This run uses the ASAP7 PDK with modified .lib files. The gates' delay, capacitance and power values were changed, so the results differ from those of the original ASAP7. The other PDK files (.lef, .gds, wire RC) are unchanged.

===== src/rtl/counter_checker_pkg.sv =====
// rtl/counter_checker_pkg.sv - shared state type and helpers for counter_checker
package counter_checker_pkg;

   // Checker state: waiting for a first observed clear, or locked to the counter
   typedef enum logic {
      UNSYNC = 1'b0,
      TRACK  = 1'b1
   } state_t;

   // Largest value representable in w bits, used as the saturation ceiling
   function automatic longint unsigned sat_max(input int unsigned w);
      if (w >= 64) begin
         return '1;
      end
      return (64'd1 << w) - 64'd1;
   endfunction

endpackage


===== src/rtl/counter_checker_wdog.sv =====
// rtl/counter_checker_wdog.sv - idle-enable run counter and stall pulse (COUNTER_CHECKER_WDOG_EN builds)
module counter_checker_wdog
   import counter_checker_pkg::*;
#(
   parameter int WDOG_CYC = 16
) (
   input  logic clk,
   input  logic clr,
   input  logic track,
   input  logic clear_act,
   input  logic cnt_en,
   output logic stall
);

   localparam int RUN_W = (WDOG_CYC > 1) ? $clog2(WDOG_CYC) : 1;
   localparam logic [RUN_W-1:0] RUN_LAST = RUN_W'(WDOG_CYC - 1);
   localparam logic [RUN_W-1:0] RUN_ONE  = RUN_W'(1);

   logic [RUN_W-1:0] run;

   // Count consecutive idle samples while tracking; pulse stall on the last one and restart
   always_ff @(posedge clk) begin
      if (clr || !track || clear_act || cnt_en) begin
         run   <= '0;
         stall <= 1'b0;
      end else if (run == RUN_LAST) begin
         run   <= '0;
         stall <= 1'b1;
      end else begin
         run   <= run + RUN_ONE;
         stall <= 1'b0;
      end
   end

endmodule


===== config.mk =====
export PLATFORM = asap7
export DESIGN_NAME = counter_checker_wdog
export DESIGN_NICKNAME = d
export VERILOG_FILES = /design/src/rtl/counter_checker_pkg.sv /design/src/rtl/counter_checker_wdog.sv
export SDC_FILE = /design/constraint.sdc
export NUM_CORES = 1
export LEC_CHECK = 0
export ABC_AREA = 0
export BUFFER_PORTS_ARGS = -buffer_cell BUFx2_ASAP7_75t_R
export CAP_MARGIN = 10
export CORE_AREA = 1 1 5.1 5.3
export CORNER = TC
export DETAILED_ROUTE_END_ITERATION = 10
export DIE_AREA = 0 0 6.1 6.3
export HOLD_SLACK_MARGIN = 10.0
export PLACE_DENSITY = 0.36
export SYNTH_ARGS = -nofsm -noshare
export SYNTH_HDL_FRONTEND = slang
export SYNTH_SLANG_ARGS = --single-unit
export TC_NLDM_LIB_FILES = /design/modified/asap7sc7p5t_AO_RVT_TT_nldm_211120.lib /design/modified/asap7sc7p5t_INVBUF_RVT_TT_nldm_220122.lib /design/modified/asap7sc7p5t_OA_RVT_TT_nldm_211120.lib /design/modified/asap7sc7p5t_SIMPLE_RVT_TT_nldm_211120.lib /design/modified/asap7sc7p5t_SEQ_RVT_TT_nldm_220123.lib

===== constraint.sdc =====
# times in ps, capacitances in fF
create_clock -name clk -period 160 [get_ports clk]
set_clock_uncertainty 5 [all_clocks]
set_input_delay 16 -clock clk [delete_from_list [all_inputs] [get_ports clk]]
set_output_delay 16 -clock clk [all_outputs]
set_load 1 [all_outputs]

===== asap7_excerpts/config.mk =====
# Excerpt of asap7/config.mk
# A value set with ?= is a default, which the design's own settings replace.
export DONT_USE_CELLS          = *x1p*_ASAP7* *xp*_ASAP7*
export DONT_USE_CELLS          += SDF* ICG*
export IO_PLACER_H             ?= M4
export IO_PLACER_V             ?= M5
export PLACE_DENSITY ?= 0.60
export MIN_ROUTING_LAYER       ?= M2
export MIN_CLK_ROUTING_LAYER   ?= M4
export MAX_ROUTING_LAYER       ?= M7

===== asap7_excerpts/tech.lef =====
# Excerpt of asap7/lef/asap7_tech_1x_201209.lef
LAYER M1
  TYPE ROUTING ;
  DIRECTION VERTICAL ;
  PITCH 0.036 ;
  WIDTH 0.018 ;
END M1
LAYER M2
  TYPE ROUTING ;
  DIRECTION HORIZONTAL ;
  WIDTH 0.018 ;
  PITCH 0.045 0.036 ;
END M2
LAYER M3
  TYPE ROUTING ;
  DIRECTION VERTICAL ;
  PITCH 0.036 ;
  WIDTH 0.018 ;
END M3
LAYER M4
  TYPE ROUTING ;
  DIRECTION HORIZONTAL ;
  PITCH 0.048 ;
  WIDTH 0.024 ;
END M4
LAYER M5
  TYPE ROUTING ;
  DIRECTION VERTICAL ;
  PITCH 0.048 ;
  WIDTH 0.024 ;
END M5
LAYER M6
  TYPE ROUTING ;
  DIRECTION HORIZONTAL ;
  PITCH 0.064 ;
  WIDTH 0.032 ;
END M6
LAYER M7
  TYPE ROUTING ;
  DIRECTION VERTICAL ;
  PITCH 0.064 ;
  WIDTH 0.032 ;
  TYPE ROUTING ;
  DIRECTION VERTICAL ;
END M7
# Excerpt of asap7/lef/asap7sc7p5t_28_R_1x_220121a.lef
SITE asap7sc7p5t
  CLASS CORE ;
  SIZE 0.054 BY 0.270 ;
END asap7sc7p5t

===== asap7_excerpts/setRC.tcl =====
# Excerpt of asap7/setRC.tcl
# Resistance in kohm and capacitance in fF, per um of wire. Final timing uses extracted values instead.
set_layer_rc -layer M2 -resistance 4.62311E-02 -capacitance 1.84542E-01
set_layer_rc -layer M3 -resistance 3.63251E-02 -capacitance 1.53955E-01
set_layer_rc -layer M4 -resistance 2.03083E-02 -capacitance 1.89434E-01
set_layer_rc -layer M5 -resistance 1.93005E-02 -capacitance 1.71593E-01
set_layer_rc -layer M6 -resistance 1.18619E-02 -capacitance 1.76146E-01
set_layer_rc -layer M7 -resistance 1.25311E-02 -capacitance 1.47030E-01
set_wire_rc -signal -resistance 3.23151E-02 -capacitance 1.73323E-01
set_wire_rc -clock -resistance 5.13971E-02 -capacitance 1.44549E-01

===== asap7_excerpts/modified/cells.lib =====
/* modified .lib: these are not the original PDK's values */
/* Excerpt of the modified library that the flow read. Cells: for some kinds of gate, the type with
   the most total area after synthesis of the first run. It also covers part of the worst setup path
   after layout of the first run. Delay tables are given for some arcs of that path, cut to the rows
   and columns near its slews and loads. The other tables are samples, cut to their first index
   points. Units and nominal conditions, the same in each file, are given once. Other cells,
   attributes and tables are omitted. */
/* /design/modified/asap7sc7p5t_INVBUF_RVT_TT_nldm_220122.lib (modified) */
library (asap7sc7p5t_INVBUF_RVT_TT_nldm_211120) {
  delay_model : table_lookup;
  capacitive_load_unit (1,ff);
  leakage_power_unit : "1pW";
  time_unit : "1ps";
  voltage_unit : "1V";
  nom_voltage : 0.7;
  lu_table_template (delay_template_7x7_x1) {
    variable_1 : input_net_transition;
    variable_2 : total_output_net_capacitance;
  }
  power_lut_template (power_template_7x7_x1) {
    variable_1 : input_transition_time;
    variable_2 : total_output_net_capacitance;
  }
  cell (INVx1_ASAP7_75t_R) {
    area : 0.04374;
    leakage_power () {
      value : 28.6489;
    }
    pin (Y) {
      direction : output;
      function : "!A";
      timing () {
        related_pin : "A";
        timing_sense : negative_unate;
        timing_type : combinational;
        cell_rise (delay_template_7x7_x1) {
          index_1 ("5, 10");
          index_2 ("0.72, 1.44, 2.88");
          values ( \
            "6.97622, 9.93966, 15.7313", \
            "8.78635, 11.7321, 17.486" \
          );
        }
      }
      internal_power () {
        related_pin : "A";
        rise_power (power_template_7x7_x1) {
          index_1 ("5, 10, 20");
          index_2 ("0.72, 1.44, 2.88");
          values ( \
            "0.117929, 0.121014, 0.123099", \
            "0.11275, 0.115661, 0.116552", \
            "0.110934, 0.112774, 0.116432" \
          );
        }
      }
    }
    pin (A) {
      direction : input;
      capacitance : 0.799707;
      rise_capacitance : 0.799707;
      fall_capacitance : 0.799345;
    }
  }
}
/* /design/modified/asap7sc7p5t_OA_RVT_TT_nldm_211120.lib (modified) */
library (asap7sc7p5t_OA_RVT_TT_nldm_211120) {
  lu_table_template (delay_template_7x7_x1) {
    variable_1 : input_net_transition;
    variable_2 : total_output_net_capacitance;
  }
  cell (OAI21x1_ASAP7_75t_R) {
    area : 0.11664;
    leakage_power () {
      value : 88.2536;
    }
    pin (Y) {
      direction : output;
      function : "(!A1 * !A2) + (!B)";
      timing () {
        related_pin : "A1";
        timing_sense : negative_unate;
        timing_type : combinational;
        cell_rise (delay_template_7x7_x1) {
          index_1 ("5, 10, 20");
          index_2 ("0.72, 1.44, 2.88");
          values ( \
            "7.02549, 8.96335, 12.8093", \
            "8.05705, 10.0144, 13.8846", \
            "10.1967, 12.2556, 16.1393" \
          );
        }
      }
    }
    pin (A1) {
      direction : input;
      capacitance : 1.03453;
      rise_capacitance : 1.03453;
      fall_capacitance : 1.02026;
    }
    pin (A2) {
      direction : input;
      capacitance : 0.885822;
      rise_capacitance : 0.885822;
      fall_capacitance : 0.885752;
    }
    pin (B) {
      direction : input;
      capacitance : 1.16314;
      rise_capacitance : 1.16115;
      fall_capacitance : 1.16314;
    }
  }
}
/* /design/modified/asap7sc7p5t_SIMPLE_RVT_TT_nldm_211120.lib (modified) */
library (asap7sc7p5t_SIMPLE_RVT_TT_nldm_211120) {
  lu_table_template (delay_template_7x7_x1) {
    variable_1 : input_net_transition;
    variable_2 : total_output_net_capacitance;
  }
  power_lut_template (power_template_7x7_x1) {
    variable_1 : input_transition_time;
    variable_2 : total_output_net_capacitance;
  }
  cell (AND2x2_ASAP7_75t_R) {
    area : 0.08748;
    leakage_power () {
      value : 88.3737;
    }
    pin (Y) {
      direction : output;
      function : "(A * B)";
      timing () {
        related_pin : "A";
        timing_sense : positive_unate;
        timing_type : combinational;
        cell_rise (delay_template_7x7_x1) {
          index_1 ("5, 10");
          index_2 ("1.44, 2.88, 5.76");
          values ( \
            "14.1276, 16.7327, 21.2588", \
            "15.0082, 17.6054, 22.149" \
          );
        }
      }
      internal_power () {
        related_pin : "B";
        rise_power (power_template_7x7_x1) {
          index_1 ("5, 10");
          index_2 ("1.44, 2.88, 5.76");
          values ( \
            "0.211867, 0.221459, 0.231281", \
            "0.207775, 0.217262, 0.227308" \
          );
        }
      }
    }
    pin (A) {
      direction : input;
      capacitance : 0.507492;
      rise_capacitance : 0.507492;
      fall_capacitance : 0.493608;
    }
    pin (B) {
      direction : input;
      capacitance : 0.552638;
      rise_capacitance : 0.552326;
      fall_capacitance : 0.552638;
    }
  }
  cell (NAND2x1_ASAP7_75t_R) {
    area : 0.08748;
    leakage_power () {
      value : 42.8807;
    }
    pin (Y) {
      direction : output;
      function : "(!A) + (!B)";
      timing () {
        related_pin : "A";
        timing_sense : negative_unate;
        timing_type : combinational;
        cell_rise (delay_template_7x7_x1) {
          index_1 ("5, 10");
          index_2 ("0.72, 1.44");
          values ( \
            "7.8866, 10.1394", \
            "9.1903, 11.517" \
          );
        }
      }
    }
    pin (A) {
      direction : input;
      capacitance : 0.950576;
      rise_capacitance : 0.950576;
      fall_capacitance : 0.915812;
    }
    pin (B) {
      direction : input;
      capacitance : 0.950718;
      rise_capacitance : 0.949289;
      fall_capacitance : 0.950718;
    }
  }
  cell (NOR2x2_ASAP7_75t_R) {
    area : 0.1458;
    leakage_power () {
      value : 90.2693;
    }
    pin (Y) {
      direction : output;
      function : "(!A * !B)";
      timing () {
        related_pin : "B";
        timing_sense : negative_unate;
        timing_type : combinational;
        cell_rise (delay_template_7x7_x1) {
          index_1 ("10, 20");
          index_2 ("1.44, 2.88, 5.76");
          values ( \
            "11.0779, 14.4182, 20.8876", \
            "13.9196, 17.9312, 24.4022" \
          );
        }
      }
    }
    pin (A) {
      direction : input;
      capacitance : 1.6991;
      rise_capacitance : 1.63912;
      fall_capacitance : 1.6991;
    }
    pin (B) {
      direction : input;
      capacitance : 1.80473;
      rise_capacitance : 1.80473;
      fall_capacitance : 1.7983;
    }
  }
  cell (OR2x2_ASAP7_75t_R) {
    area : 0.08748;
    pin (Y) {
      direction : output;
      function : "(A) + (B)";
      timing () {
        related_pin : "B";
        timing_sense : positive_unate;
        timing_type : combinational;
        cell_fall (delay_template_7x7_x1) {
          index_1 ("20, 40");
          index_2 ("1.44, 2.88, 5.76");
          values ( \
            "24.5895, 27.6715, 32.8008", \
            "29.9395, 33.0677, 38.2231" \
          );
        }
      }
    }
    pin (A) {
      direction : input;
      capacitance : 0.476314;
      rise_capacitance : 0.465731;
      fall_capacitance : 0.476314;
    }
    pin (B) {
      direction : input;
      capacitance : 0.489518;
      rise_capacitance : 0.489518;
      fall_capacitance : 0.488385;
    }
  }
  cell (OR3x1_ASAP7_75t_R) {
    area : 0.08748;
    pin (Y) {
      direction : output;
      function : "(A) + (B) + (C)";
      timing () {
        related_pin : "B";
        timing_sense : positive_unate;
        timing_type : combinational;
        cell_fall (delay_template_7x7_x1) {
          index_1 ("20, 40");
          index_2 ("0.72, 1.44, 2.88");
          values ( \
            "27.8695, 31.0979, 36.4388", \
            "31.9018, 35.1695, 40.5543" \
          );
        }
      }
    }
    pin (A) {
      direction : input;
      capacitance : 0.556018;
      rise_capacitance : 0.556018;
      fall_capacitance : 0.554047;
    }
    pin (B) {
      direction : input;
      capacitance : 0.519878;
      rise_capacitance : 0.509238;
      fall_capacitance : 0.519878;
    }
    pin (C) {
      direction : input;
      capacitance : 0.520147;
      rise_capacitance : 0.508515;
      fall_capacitance : 0.520147;
    }
  }
  cell (OR4x1_ASAP7_75t_R) {
    area : 0.10206;
    leakage_power () {
      value : 62.1788;
    }
    pin (Y) {
      direction : output;
      function : "(A) + (B) + (C) + (D)";
    }
    pin (A) {
      direction : input;
      capacitance : 0.560404;
      rise_capacitance : 0.560404;
      fall_capacitance : 0.556948;
    }
    pin (B) {
      direction : input;
      capacitance : 0.518744;
      rise_capacitance : 0.50861;
      fall_capacitance : 0.518744;
    }
    pin (C) {
      direction : input;
      capacitance : 0.51491;
      rise_capacitance : 0.504807;
      fall_capacitance : 0.51491;
    }
    pin (D) {
      direction : input;
      capacitance : 0.533198;
      rise_capacitance : 0.521504;
      fall_capacitance : 0.533198;
    }
  }
  cell (XOR2x2_ASAP7_75t_R) {
    area : 0.16038;
    leakage_power () {
      value : 107.683;
    }
    pin (Y) {
      direction : output;
      function : "(A * !B) + (!A * B)";
      timing () {
        related_pin : "A";
        timing_sense : positive_unate;
        timing_type : combinational;
        when : "!B";
        cell_rise (delay_template_7x7_x1) {
          index_1 ("5, 10");
          index_2 ("1.44, 2.88");
          values ( \
            "19.4857, 22.7904", \
            "20.5062, 23.8086" \
          );
        }
      }
    }
    pin (A) {
      direction : input;
      capacitance : 0.911629;
      rise_capacitance : 0.830756;
      fall_capacitance : 0.911629;
    }
    pin (B) {
      direction : input;
      capacitance : 0.962311;
      rise_capacitance : 0.962311;
      fall_capacitance : 0.954694;
    }
  }
}
/* /design/modified/asap7sc7p5t_SEQ_RVT_TT_nldm_220123.lib (modified) */
library (asap7sc7p5t_SEQ_RVT_TT_nldm_220123) {
  lu_table_template (delay_template_7x7) {
    variable_1 : input_net_transition;
    variable_2 : total_output_net_capacitance;
  }
  power_lut_template (passive_power_template_7x1) {
    variable_1 : input_transition_time;
  }
  cell (DFFHQNx1_ASAP7_75t_R) {
    area : 0.2916;
    leakage_power () {
      value : 163.113;
    }
    pin (QN) {
      direction : output;
      function : "IQN";
      timing () {
        related_pin : "CLK";
        timing_sense : non_unate;
        timing_type : rising_edge;
        cell_fall (delay_template_7x7) {
          index_1 ("10, 20");
          index_2 ("2.88, 5.76");
          values ( \
            "44.9055, 54.1013", \
            "47.3262, 56.5242" \
          );
        }
      }
    }
    pin (CLK) {
      direction : input;
      capacitance : 0.479483;
      rise_capacitance : 0.479212;
      fall_capacitance : 0.479483;
      internal_power () {
        when : "(!D * !QN)";
        fall_power (passive_power_template_7x1) {
          index_1 ("5, 10, 20");
          values ( \
            "0.441854, 0.439212, 0.43467" \
          );
        }
      }
    }
    pin (D) {
      direction : input;
      capacitance : 0.56441;
      rise_capacitance : 0.56441;
      fall_capacitance : 0.561263;
    }
    ff (IQN,IQNN) {
      clocked_on : "CLK";
      next_state : "!D";
    }
  }
}

The following results are with the modified .lib, not the original.
# Yosys cells after proc, flatten, opt, wreduce, memory -nomap -nowiden
# Index checks and enable logic that the tools add are counted.
totals:
  in_bits: 5
  wordCells: 10
  regBits: 5
classes:
  addsub: 1
  n_mux: 1
  reduce_logical: 5
  n_eq_ne: 1
ops:
  columns: ["op", "n"]
  rows:
  - ["$add 4x1->4 const B", 1]
  - ["$eq 4x4->1 const B", 1]
  - ["$logic_or 1x1->1", 3]
  - ["$reduce_or 2->1", 1]
  - ["$logic_not 1->1", 1]
  - ["$mux 1", 1]

# Depth between registers and ports, before layout
# Gate-level depths: netlist of the first run.
logic_depth:
  word_depth: 5
  depth_mapped: 3
  mapped_depth_nobuf: 3

# Worst setup path after synthesis of the first run
# OpenSTA, ideal clock, no wires.
synth_timing:
  kind: "flip-flop to flip-flop"
  start: "register run[0]"
  end: "register stall"
  path_stages_with_launch: 4
  setup_time_ps: 14.8
  path_buffers: 0
  period_less_slack_ps: 132.7
  t_arrival_ps: 112.9
  slack_ps: 27.3
  required_time_ps: 140.2
  path_cell_list: "DFFHQNx1 OR3x1 OR2x2 NOR2x2"
synth_between:
  elab_chain_len: 2
synth_lines:
  columns: ["item", "line_no", "source"]
  rows:
  - ["start: declaration", "counter_checker_wdog.sv:19", "logic [RUN_W-1:0] run;"]
  - ["start signal: assignment", "counter_checker_wdog.sv:30", "run <= run + RUN_ONE;"]
  - ["$eq 4x4->1", "counter_checker_wdog.sv:26", "end else if (run == RUN_LAST) begin"]
  - ["$mux 1", "counter_checker_wdog.sv:26", null]
  - ["end signal: assignment", "counter_checker_wdog.sv:25", "stall <= 1'b0;"]
  - ["end signal: assignment", "counter_checker_wdog.sv:28", "stall <= 1'b1;"]
  - ["end signal: assignment", "counter_checker_wdog.sv:31", "stall <= 1'b0;"]
  - ["end: declaration", "counter_checker_wdog.sv:12", "output logic stall"]
# Every way passes these cells.
# A chain may end at the register's enable or synchronous reset.

# Worst setup path in the final report of the first run
# Ends and elaborated chain as after synthesis.

# Cells and area after synthesis of the first run, for the excerpt's cell types
synth_cells_by_type:
  columns: ["lib_cell", "n", "area_um2"]
  rows:
  - ["DFFHQNx1", 5, 1.458]
  - ["INVx1", 5, 0.219]
  - ["AND2x2", 2, 0.175]
  - ["XOR2x2", 1, 0.160]
  - ["NOR2x2", 1, 0.146]
  - ["OAI21x1", 1, 0.117]
  - ["OR4x1", 1, 0.102]
  - ["NAND2x1", 1, 0.087]
  - ["OR2x2", 1, 0.087]
  - ["OR3x1", 1, 0.087]
  - ["types not in the excerpt (3)", 3, 0.292]
  - ["all cells", 22, 2.931]

# Slew, load and delay along the final worst setup path of the first run
# Extracted parasitics: loads include the wires, and delays are computed at the effective capacitance, not at the whole load.
layout_path_start:
  kind: "flip-flop to flip-flop"
  launch_clk_at_ps: 42.2
layout_arcs:
  columns: ["lib_cell", "arc", "edges", "wire_delay_in_ps", "input_slew_ps", "output_load_fF", "arc_delay_ps"]
  rows:
  - ["DFFHQNx1", "CLK to QN", "rise to fall", 0.0, 13.9, 3.22, 46.8]
  - ["OR3x1", "B to Y", "fall to fall", 0.3, 28.0, 2.74, 37.2]
  - ["OR2x2", "B to Y", "fall to fall", 0.7, 23.8, 2.45, 27.7]
  - ["NOR2x2", "B to Y", "fall to rise", 0.2, 13.5, 0.69, 10.2]
layout_path_end:
  t_arrival_ps: 165.4
  required_time_ps: 188.3
  slack_ps: 22.9

The following results are with the modified .lib, not the original.
==> summary.md, run 1 <==
| Metric | Value |
|---|---|
| Outcome | finished clean |
| CP max stage delay | between 40 and 50 ps |
| WP data required | about 190 ps |
| Ant. Diodes | 0 |
| Cell count of the worst hold path | 4 |
| Final Util | 0.290 |
| Setup violations, final | 0 |
| WS Path Type | register to register |
| Register area share after synthesis | 0.498 |
| CP Data Arrival Time | about 170 ps |
| Via density | 3.37 |
| Worst r2r src | run[0] |
| Post-detailed-route wirelength per cell | roughly 0.72 microns |
| H-tree depth | 1 |
| Worst Hold Launch | clear_act |
| CTS Buf Count | 3 |
| Via count | ~220 |
| Number of global-route vias before repair | ~220 |
| WL M3 | 20 microns |
| Worst Path Buf+Inv | 0 |
| CTS sink cnt | 5 |
| RSZ-0062 raised after global routing | no |
| Final hold violations | 0 |
| Final worst-path cycle share | 0.857 |
| WL M2 | roughly 18 microns |
| Cell count after synthesis | 22 |
| Post-detail-place hpwl | around 37 microns |
| Crit. End Element | register |
| Mean Syn Cell Area | 0.133 sq um |
| ANT nets after route | 0 |
| Pleak | between 2 and 2.5 nW |
| Ys Warns | 1 |
| Crit path launch type | register |
| PortBufs | 5 |
| Die H | between 6 and 7 microns |
| Initial drt markers | 0 |
| Synthesized cell area | between 2 and 3 sq um |
| Post-CTS Hold Buffers | 4 |
| Setup Buffers After CTS | 0 |
| Hold Slack | slightly above 10 ps |
| First drt pass iteration count | 1 |
| CTS tree | built |
| Yosys cell types | 13 |
| Placer Congestion | around 0.46 |
| Share of layout cells above drive strength 1 | 0.543 |
| Worst-Skew Late Latency | ~42 ps |
| Peak Freq | around 7300 MHz |
| Crit-path cells | OR3x1, OR2x2, NOR2x2 |
| Nets | approximately 40 |
| WL M4 | 5 microns |
| Worst-path clk slew | roughly 14 ps |
| Slew @ Worst Pin | just under 30 ps |
| Period minus WS final | roughly 140 ps |
| Clock Path Buffers | 2 |
| Rel. slew slack | 0.907 |
| Commonest cells after routing, fill and taps aside | BUFx2 (13), INVx1 (5), DFFHQNx1 (5), AND2x2 (2) |
| Largest net degree at the start of global routing | 5 |
| Top Ports | 6 |
| Fill cell count | between 90 and 100 |
| Net count after synthesis | 27 |
| Rows | 15 |
| Die W | roughly 6 microns |
| Total Neg Setup Slack | 0 ps |
| Yosys reg bits | 5 |
| Critical path depth | 3 |
| Gr usage total | 0.0181 |
| # resized after CTS | 0 |
| CP max FO | 4 |
| R2r setup slk | between 20 and 25 ps |
| First-pass GRT wire length | 76 microns |
| Reg2reg path depth | 3 |
| CP max-delay cell | DFFHQNx1 |
| Worst min path class | primary input to register |
| GRT Residual Overflow | 0 |
| Final WL | 47 microns |
| DIE AREA | 38.4 sq um |
| Max_cap viols | 0 |
| Initial Util | 0.179 |
| Core area | between 15 and 20 sq um |
| Worst R2R End | stall |
| Cell family with most CP delay | simple AND/OR/NAND/NOR gates |
| Remaining DRCs | 0 |
| Worst VDD drop | 1.92 mV |
| Slew Viols, Final | 0 |
| PwrDens | around 15000 nW/um^2 |
| Area grow syn2layout | 62.2% |
| Commonest non-fill, non-tap cell in the layout | BUFx2 |
| Hold worst-path end | run[3] |
| Clock root buffer | BUFx2 |
area by class of cell:
cell class | instances | area (sq um) | share of cell area
Sequential cell | 5 | 1.46 | 0.307
Multi-Input combinational cell | 12 | 1.25 | 0.264
Tap cell | 30 | 0.875 | 0.184
Timing Repair Buffer | 9 | 0.656 | 0.138
Clock buffer | 4 | 0.292 | 0.0613
Inverter | 5 | 0.219 | 0.0460
routing by layer:
metal  track usage  part of all wire
M2          0.0286              0.38
M3          0.0252              0.43
M4          0.0161              0.11
M5          0.0229             0.043
M6               0                 0
M7               0                 0
through the flow:
step | setup WS (ps) | instances | instance area, sq um | power [mW]
finish | 22.9 | 65 | 4.75 | 0.0698
global route | 21.3 | 65 | 4.75 | 0.0726
CTS | 22.7 | 65 | 4.75 | 0.0708
detailed placement | 21.0 | 57 | 4.17 | 0.0338
global placement | 23.3 | 57 | 4.17 | 0.0337
floorplan | 27.3 | 22 | 2.93 | 0.0317
worst min-delay path, cell delays in order:
cell and delay, ps:
BUFx2 17, INVx1 7, AND4x1 15, AND3x2 12
state kept, by name, indices dropped and copies added (netlist names):
register,cells
run,4
stall,1
synth_stat cells, drive strengths merged:
cell,count,share of area
OR4,1,0.035
INV,5,0.075
DFFHQN,5,0.50
AND4,1,0.035
OR2,1,0.030
AND3,2,0.065
AND2,2,0.060
OAI21,1,0.040
OR3,1,0.030
XOR2,1,0.055
NAND2,1,0.030
NOR2,1,0.050
power by group:
part	leakage (nW)	switching (mW)	internal, mW
Sequential	0.778	0.000274	0.0289
Clock	0.180	0.0151	0.0207
Combinational	1.36	0.00206	0.00277
Total	2.32	0.0174	0.0523
worst max-delay path by stage:
stage / startpoint / endpoint / slack (ps)
finish: run[0] / stall / 23
global route: run[0] / stall / 21
CTS: run[0] / stall / 23
detailed placement: run[0] / stall / 21
global placement: run[0] / stall / 23
floorplan: run[0] / stall / 27
cells by family (layout without fill, tap and decap cells):
family | Yosys count | in the layout | share of synthesized area
XOR/XNOR | 1 | 1 | 0.0547
AO/OA/AOI/OAI | 1 | 1 | 0.0398
flip-flops | 5 | 5 | 0.498
AND/OR/NAND/NOR | 10 | 10 | 0.333
buffers and inverters | 5 | 18 | 0.0746
(Power assumes the default switching activity.)
==> run 2, diff against run 1 <==
--- a/config.mk
+++ b/config.mk
@@ -8,10 +8,10 @@
 export ABC_AREA = 0
 export BUFFER_PORTS_ARGS = -buffer_cell BUFx2_ASAP7_75t_R
 export CAP_MARGIN = 10
-export CORE_AREA = 1 1 5.1 5.3
+export CORE_AREA = 1.5 1.5 5.6 5.8
 export CORNER = TC
 export DETAILED_ROUTE_END_ITERATION = 10
-export DIE_AREA = 0 0 6.1 6.3
+export DIE_AREA = 0 0 7.1 7.3
 export HOLD_SLACK_MARGIN = 10.0
 export PLACE_DENSITY = 0.36
 export SYNTH_ARGS = -nofsm -noshare
The following results are with the modified .lib, not the original.
==> summary.md, run 2 (synthesis gave the netlist of run 1 again) <==
| Metric | Value |
|---|---|
| CTS tree | built |
| First drt pass iteration count | 1 (unchanged) |
| Ant. Diodes | 0 (unchanged) |
| Cell count of the worst hold path | 4 (unchanged) |
| Number of global-route vias before repair | 204 (-6.0%) |
| Final WL | 45 microns (-4.3%) |
| Crit-path cells | OR3x1, OR2x2, NOR2x2 |
| Outcome | finished clean |
| Nets | 43 (+4.9%) |
| Post-CTS Hold Buffers | 6 (+2) |
| Post-detail-place hpwl | 39.3 microns (+7.4%) |
| Remaining DRCs | 0 (unchanged) |
| DIE AREA | 51.8 sq um (+35%) |
| Post-detailed-route wirelength per cell | 0.672 microns (-7.1%) |
| Clock root buffer | BUFx2 |
| Final worst setup slack | 26.3 ps (+3.44 ps) |
| Placer Congestion | 0.466 (+1.5%) |
| PwrDens | 14400 nW/um^2 (-1.8%) |
| Placed Cells | 57 (unchanged) |
| CP max-delay cell | DFFHQNx1 |
| Final hold violations | 0 (unchanged) |
| Rel. slew slack | 0.909 (+0.00148) |
| H-tree depth | 1 (unchanged) |
| Peak Freq | 7480 MHz (+2.6%) |
| Final Util | 0.299 (+0.00889) |
| Rows | 15 (unchanged) |
| Hold worst-path end | stall |
| CP max stage delay | 47 ps (about the same) |
| CP max FO | 4 (unchanged) |
| Initial drt markers | 0 (unchanged) |
| CTS sink cnt | 5 (unchanged) |
| Commonest cells after routing, fill and taps aside | BUFx2 (15), INVx1 (5), DFFHQNx1 (5), AND2x2 (2) |
| Max FFs per register | 4 (unchanged) |
| Clock Path Buffers | 2 (unchanged) |
| # resized after CTS | 0 (unchanged) |
| Crit. End Element | register |
| CP Data Arrival Time | 162 ps (-3 ps) |
| Non-Filler Cell Area, Final | 4.90 sq um (+3.1%) |
| Crit path launch type | register |
| Via count | 213 (-2.7%) |
| Area grow syn2layout | 67.1% |
| Final worst-path cycle share | 0.835 (-0.0215) |
| Largest regs | run x4, stall x1 |
| Worst r2r src | run[0] |
| ANT nets after route | 0 (unchanged) |
| Worst-Skew Late Latency | 42 ps (about the same) |
| Biggest register | run |
| R2r setup slk | 26 ps (+3 ps) |
| Die W | 7.10 microns (+16%) |
| Dpl cell area | 4.17 sq um (unchanged) |
| WL M2 | 20 microns (+11%) |
| Core area | 16.4 sq um (unchanged) |
| Period minus WS final | 134 ps (-3.44 ps) |
| Max_cap viols | 0 (unchanged) |
| Finished Layout Cells | 67 (+3.1%) |
| Worst Hold Launch | cnt_en |
| Die H | 7.30 microns (+16%) |
| Worst min path class | primary input to register |
| Largest net degree at the start of global routing | 5 (unchanged) |
| Top Ports | 6 (unchanged) |
| WL M4 | 7 microns (+40%) |
| Place WS | 23.6 ps (+2.53 ps) |
| Setup violations, final | 0 (unchanged) |
| Slew @ Worst Pin | 29.2 ps (-0.474 ps) |
| CTS Buf Count | 3 (unchanged) |
| First-pass GRT wire length | 78 microns (+2.6%) |
| WP data required | 189 ps (about the same) |
| PortBufs | 5 (unchanged) |
| Gr usage total | 0.0139 (-0.00421) |
| Via density | 3.18 (-5.6%) |
| Worst-path clk slew | 15 ps (about the same) |
| RSZ-0062 raised after global routing | no |
| GRT Residual Overflow | 0 (unchanged) |
| Share of layout cells above drive strength 1 | 0.568 (+0.0247) |
| Pleak | 2.44 nW (+5.3%) |
| Hold Slack | 22.2 ps (+12.0 ps) |
| Total Neg Setup Slack | 0 ps (unchanged) |
| Setup Buffers After CTS | 0 (unchanged) |
| Total power | 0.0706 mW (+1.2%) |
| WS Path Type | register to register |
| Worst R2R End | stall |
| Slew Viols, Final | 0 (unchanged) |
| Initial Util | 0.179 (unchanged) |
| WL M3 | 15 microns (-25%) |
| Worst VDD drop | 2.83 mV (+48%) |
| Reg2reg path depth | 3 (unchanged) |
| Commonest non-fill, non-tap cell in the layout | BUFx2 |
-- run 2: cell types whose count changed in the layout (fill, tap and decap cells not counted) --
cell,delta
BUFx2,+2
-- run 2: how the worst max path moves through the flow --
stage          depth (start not counted)  slack, ps  endpoint  startpoint
5_1_grt                                3         23     stall      run[0]
6_report                               3         26     stall      run[0]
2_1_floorplan                          3         27     stall      run[0]
3_3_place_gp                           3         25     stall      run[0]
3_5_place_dp                           3         24     stall      run[0]
4_1_cts                                3         26     stall      run[0]
-- run 2: final cells by class --
cell class,instances,area [sq um]
Sequential cell,5,1.46
Multi-Input combinational cell,12,1.25
Tap cell,30,0.875
Fill cell,89,11.5
Timing Repair Buffer,11,0.802
Clock buffer,4,0.292
Inverter,5,0.219
-- run 2: where the power goes --
| group | internal (mW) | switching (mW) | total, mW |
|---|---|---|---|
| Clock | 0.0207 | 0.0154 | 0.0361 |
| Combinational | 0.00316 | 0.00220 | 0.00536 |
| Sequential | 0.0289 | 0.000268 | 0.0291 |
-- run 2: per-layer routing --
layer	vias to the layer above	global-route usage	part of all wire
M7	-	0	0
M6	0	0	0
M5	0	0.0102	0.044
M4	1	0.0203	0.16
M3	10	0.0170	0.33
M2	104	0.0238	0.44
M1	98	-	-
-- run 2: worst max-delay path, delay by kind of cell (launching register included) --
family           cells  cell delay, ps
and+or+nand+nor      3              73
DFF                  1              47
==> run 3, diff against run 2 <==
==> constraint.sdc (replaced) <==
# times in ps, capacitances in fF
create_clock -name clk -period 140 [get_ports clk]
set_clock_uncertainty 5 [all_clocks]
set_input_delay 14 -clock clk [delete_from_list [all_inputs] [get_ports clk]]
set_output_delay 14 -clock clk [all_outputs]
set_load 1 [all_outputs]
The following results are with the modified .lib, not the original.
==> summary.md, run 3 (synthesis gave the netlist of run 1 again) <==
| Metric | Value |
|---|---|
| Outcome | finished clean |
| H-tree depth | 1 (unchanged) |
| Via density | 3.21 (+0.84%) |
| Final WL | 49 microns (+8.9%) |
| CTS sink cnt | 5 (unchanged) |
| First-pass GRT wire length | 90 microns (+15%) |
| DIE AREA | 51.8 sq um (unchanged) |
| Post-detailed-route wirelength per cell | 0.721 microns (+7.3%) |
| WL M3 | 18 microns (+20%) |
| Area grow syn2layout | 70.6% |
| Final hold violations | 0 (unchanged) |
| # resized after CTS | 0 (unchanged) |
| Clock Path Buffers | 2 (unchanged) |
| Number of global-route vias before repair | 233 (+14%) |
| Core area | 16.4 sq um (unchanged) |
| Share of layout cells above drive strength 1 | 0.579 (+0.0114) |
| Biggest register | run |
| Nets | 44 (+2.3%) |
| Crit. End Element | output port |
| RSZ-0062 raised after global routing | no |
| Worst VDD drop | 3.47 mV (+22%) |
| Slew @ Worst Pin | 22.0 ps (-7.15 ps) |
| Total Neg Setup Slack | 0 ps (unchanged) |
| Placer Congestion | 0.465 (-0.30%) |
| First drt pass iteration count | 2 (+1) |
| Max FFs per register | 4 (unchanged) |
| Post-detail-place hpwl | 39.3 microns (unchanged) |
| Max Used Layer | M5 |
| Setup violations, final | 0 (unchanged) |
| Rel. slew slack | 0.931 (+0.0223) |
| Commonest cells after routing, fill and taps aside | BUFx2 (14), INVx1 (5), DFFHQNx1 (5), AND2x2 (2), BUFx3 (2) |
| Combinational Power Share | 0.080 (+0.004) |
| Commonest non-fill, non-tap cell in the layout | BUFx2 |
| Reg power frac | 0.409 (-0.004) |
| CTS tree | built |
| Die H | 7.30 microns (unchanged) |
| Ant. Diodes | 0 (unchanged) |
| Crit path launch type | register |
| Top Ports | 6 (unchanged) |
| Total power | 0.0811 mW (+15%) |
| Power Internal | 0.0603 mW (+14%) |
| Period minus WS final | around 130 ps |
| PortBufs | 5 (unchanged) |
| Pleak | 2.62 nW (+7.4%) |
| Switching pwr | 0.0207 mW (+16%) |
| WS Path Type | register to output port |
| ANT nets after route | 0 (unchanged) |
| Switching Fraction | 0.256 (+0.00261) |
| Clock root buffer | BUFx2 |
| Final worst-path cycle share | 0.931 |
| Slew Viols, Final | 0 (unchanged) |
| Gr usage total | 0.0151 (+0.00128) |
| CTS Buf Count | 3 (unchanged) |
| WL M2 | 21 microns (+5.0%) |
| PwrDens | 16200 nW/um^2 (+13%) |
| Max_cap viols | 0 (unchanged) |
| Clk pwr share | 0.511 (about the same) |
| Die W | 7.10 microns (unchanged) |
| Remaining DRCs | 0 (unchanged) |
| WL M4 | 6 microns (-14%) |
| Largest net degree at the start of global routing | 5 (unchanged) |
| Rows | 15 (unchanged) |
| Largest regs | run x4, stall x1 |
| CP Data Arrival Time | 111 ps (-51 ps) |
| GRT Residual Overflow | 0 (unchanged) |
| Fill cell count | 89 (unchanged) |
| Initial Util | 0.179 (unchanged) |
| Worst-path clk slew | 15 ps (about the same) |
| Via count | 218 (+2.3%) |
| CP max FO | 1 (-3) |
| Peak Freq | approximately 7700 MHz |
| Initial drt markers | 3 (+3) |
| Worst-Skew Late Latency | 43 ps (about the same) |
| WP data required | 121 ps (-68 ps) |
| Worst min path class | primary input to register |
-- run 3: cell count changes in the layout (fill, tap and decap cells not counted) --
cell / before / now
BUFx2: 15 / 14
BUFx3: 0 / 2
-- run 3: power by group through the flow --
stage / Sequential, mW / Combinational [mW] / Clock [mW]
after CTS: 0.0331 / 0.00652 / 0.0425
after global placement: 0.0341 / 0.00475 / 0
after floorplan: 0.0343 / 0.00200 / 0
final: 0.0331 / 0.00652 / 0.0414
after detailed placement: 0.0341 / 0.00489 / 0
after global routing: 0.0331 / 0.00695 / 0.0444
-- run 3: layout make-up --
| type | count | area (sq um) | share of cell area |
|---|---|---|---|
| Multi-Input combinational cell | 12 | 1.25 | 0.251 |
| Timing Repair Buffer | 12 | 0.904 | 0.181 |
| Tap cell | 30 | 0.875 | 0.175 |
| Sequential cell | 5 | 1.46 | 0.292 |
| Clock buffer | 4 | 0.292 | 0.0583 |
| Inverter | 5 | 0.219 | 0.0437 |
-- run 3: critical path, cell delays in order (launching register included) --
cell and delay, ps:
DFFHQNx1 38, INVx1 8, BUFx2 22
-- run 3: per-stage QoR --
stage,hold slack (ps),utilization,cell area [sq um],std cells,setup slack [ps]
5_1_grt,20.6,0.305,5.00,68,4.39
6_report,19.3,0.305,5.00,68,9.71
4_1_cts,18.7,0.305,5.00,68,8.14
3_5_place_dp,41.6,0.265,4.34,59,10.5
3_3_place_gp,41.9,0.265,4.34,59,11.6
2_1_floorplan,22.9,-,2.93,22,7.26
-- run 3: path summary, 6_finish.rpt --
kind         depth (start not counted)      to  startpoint  slack (ps)
max reg2reg                          3   stall      run[2]          15
min reg2reg                          2  run[2]      run[2]          41
max                                  2   stall       stall          10
min                                  4   stall      cnt_en          19
-- run 3: per-layer routing --
| layer | up-vias | track usage |
|---|---|---|
| M1 | 100 | - |
| M4 | 1 | 0.0162 |
| M5 | 0 | 0.0127 |
| M7 | - | 0 |
| M6 | 0 | 0 |
| M3 | 9 | 0.0233 |
| M2 | 108 | 0.0245 |
-- run 3: timing repair --
action / 4_1_cts / 5_1_grt
hold buffers: 5 / 0
endpoints found under the setup margin: 0 / 0
setup buffers: 0 / 0
hold endpoints to repair: 5 / 0
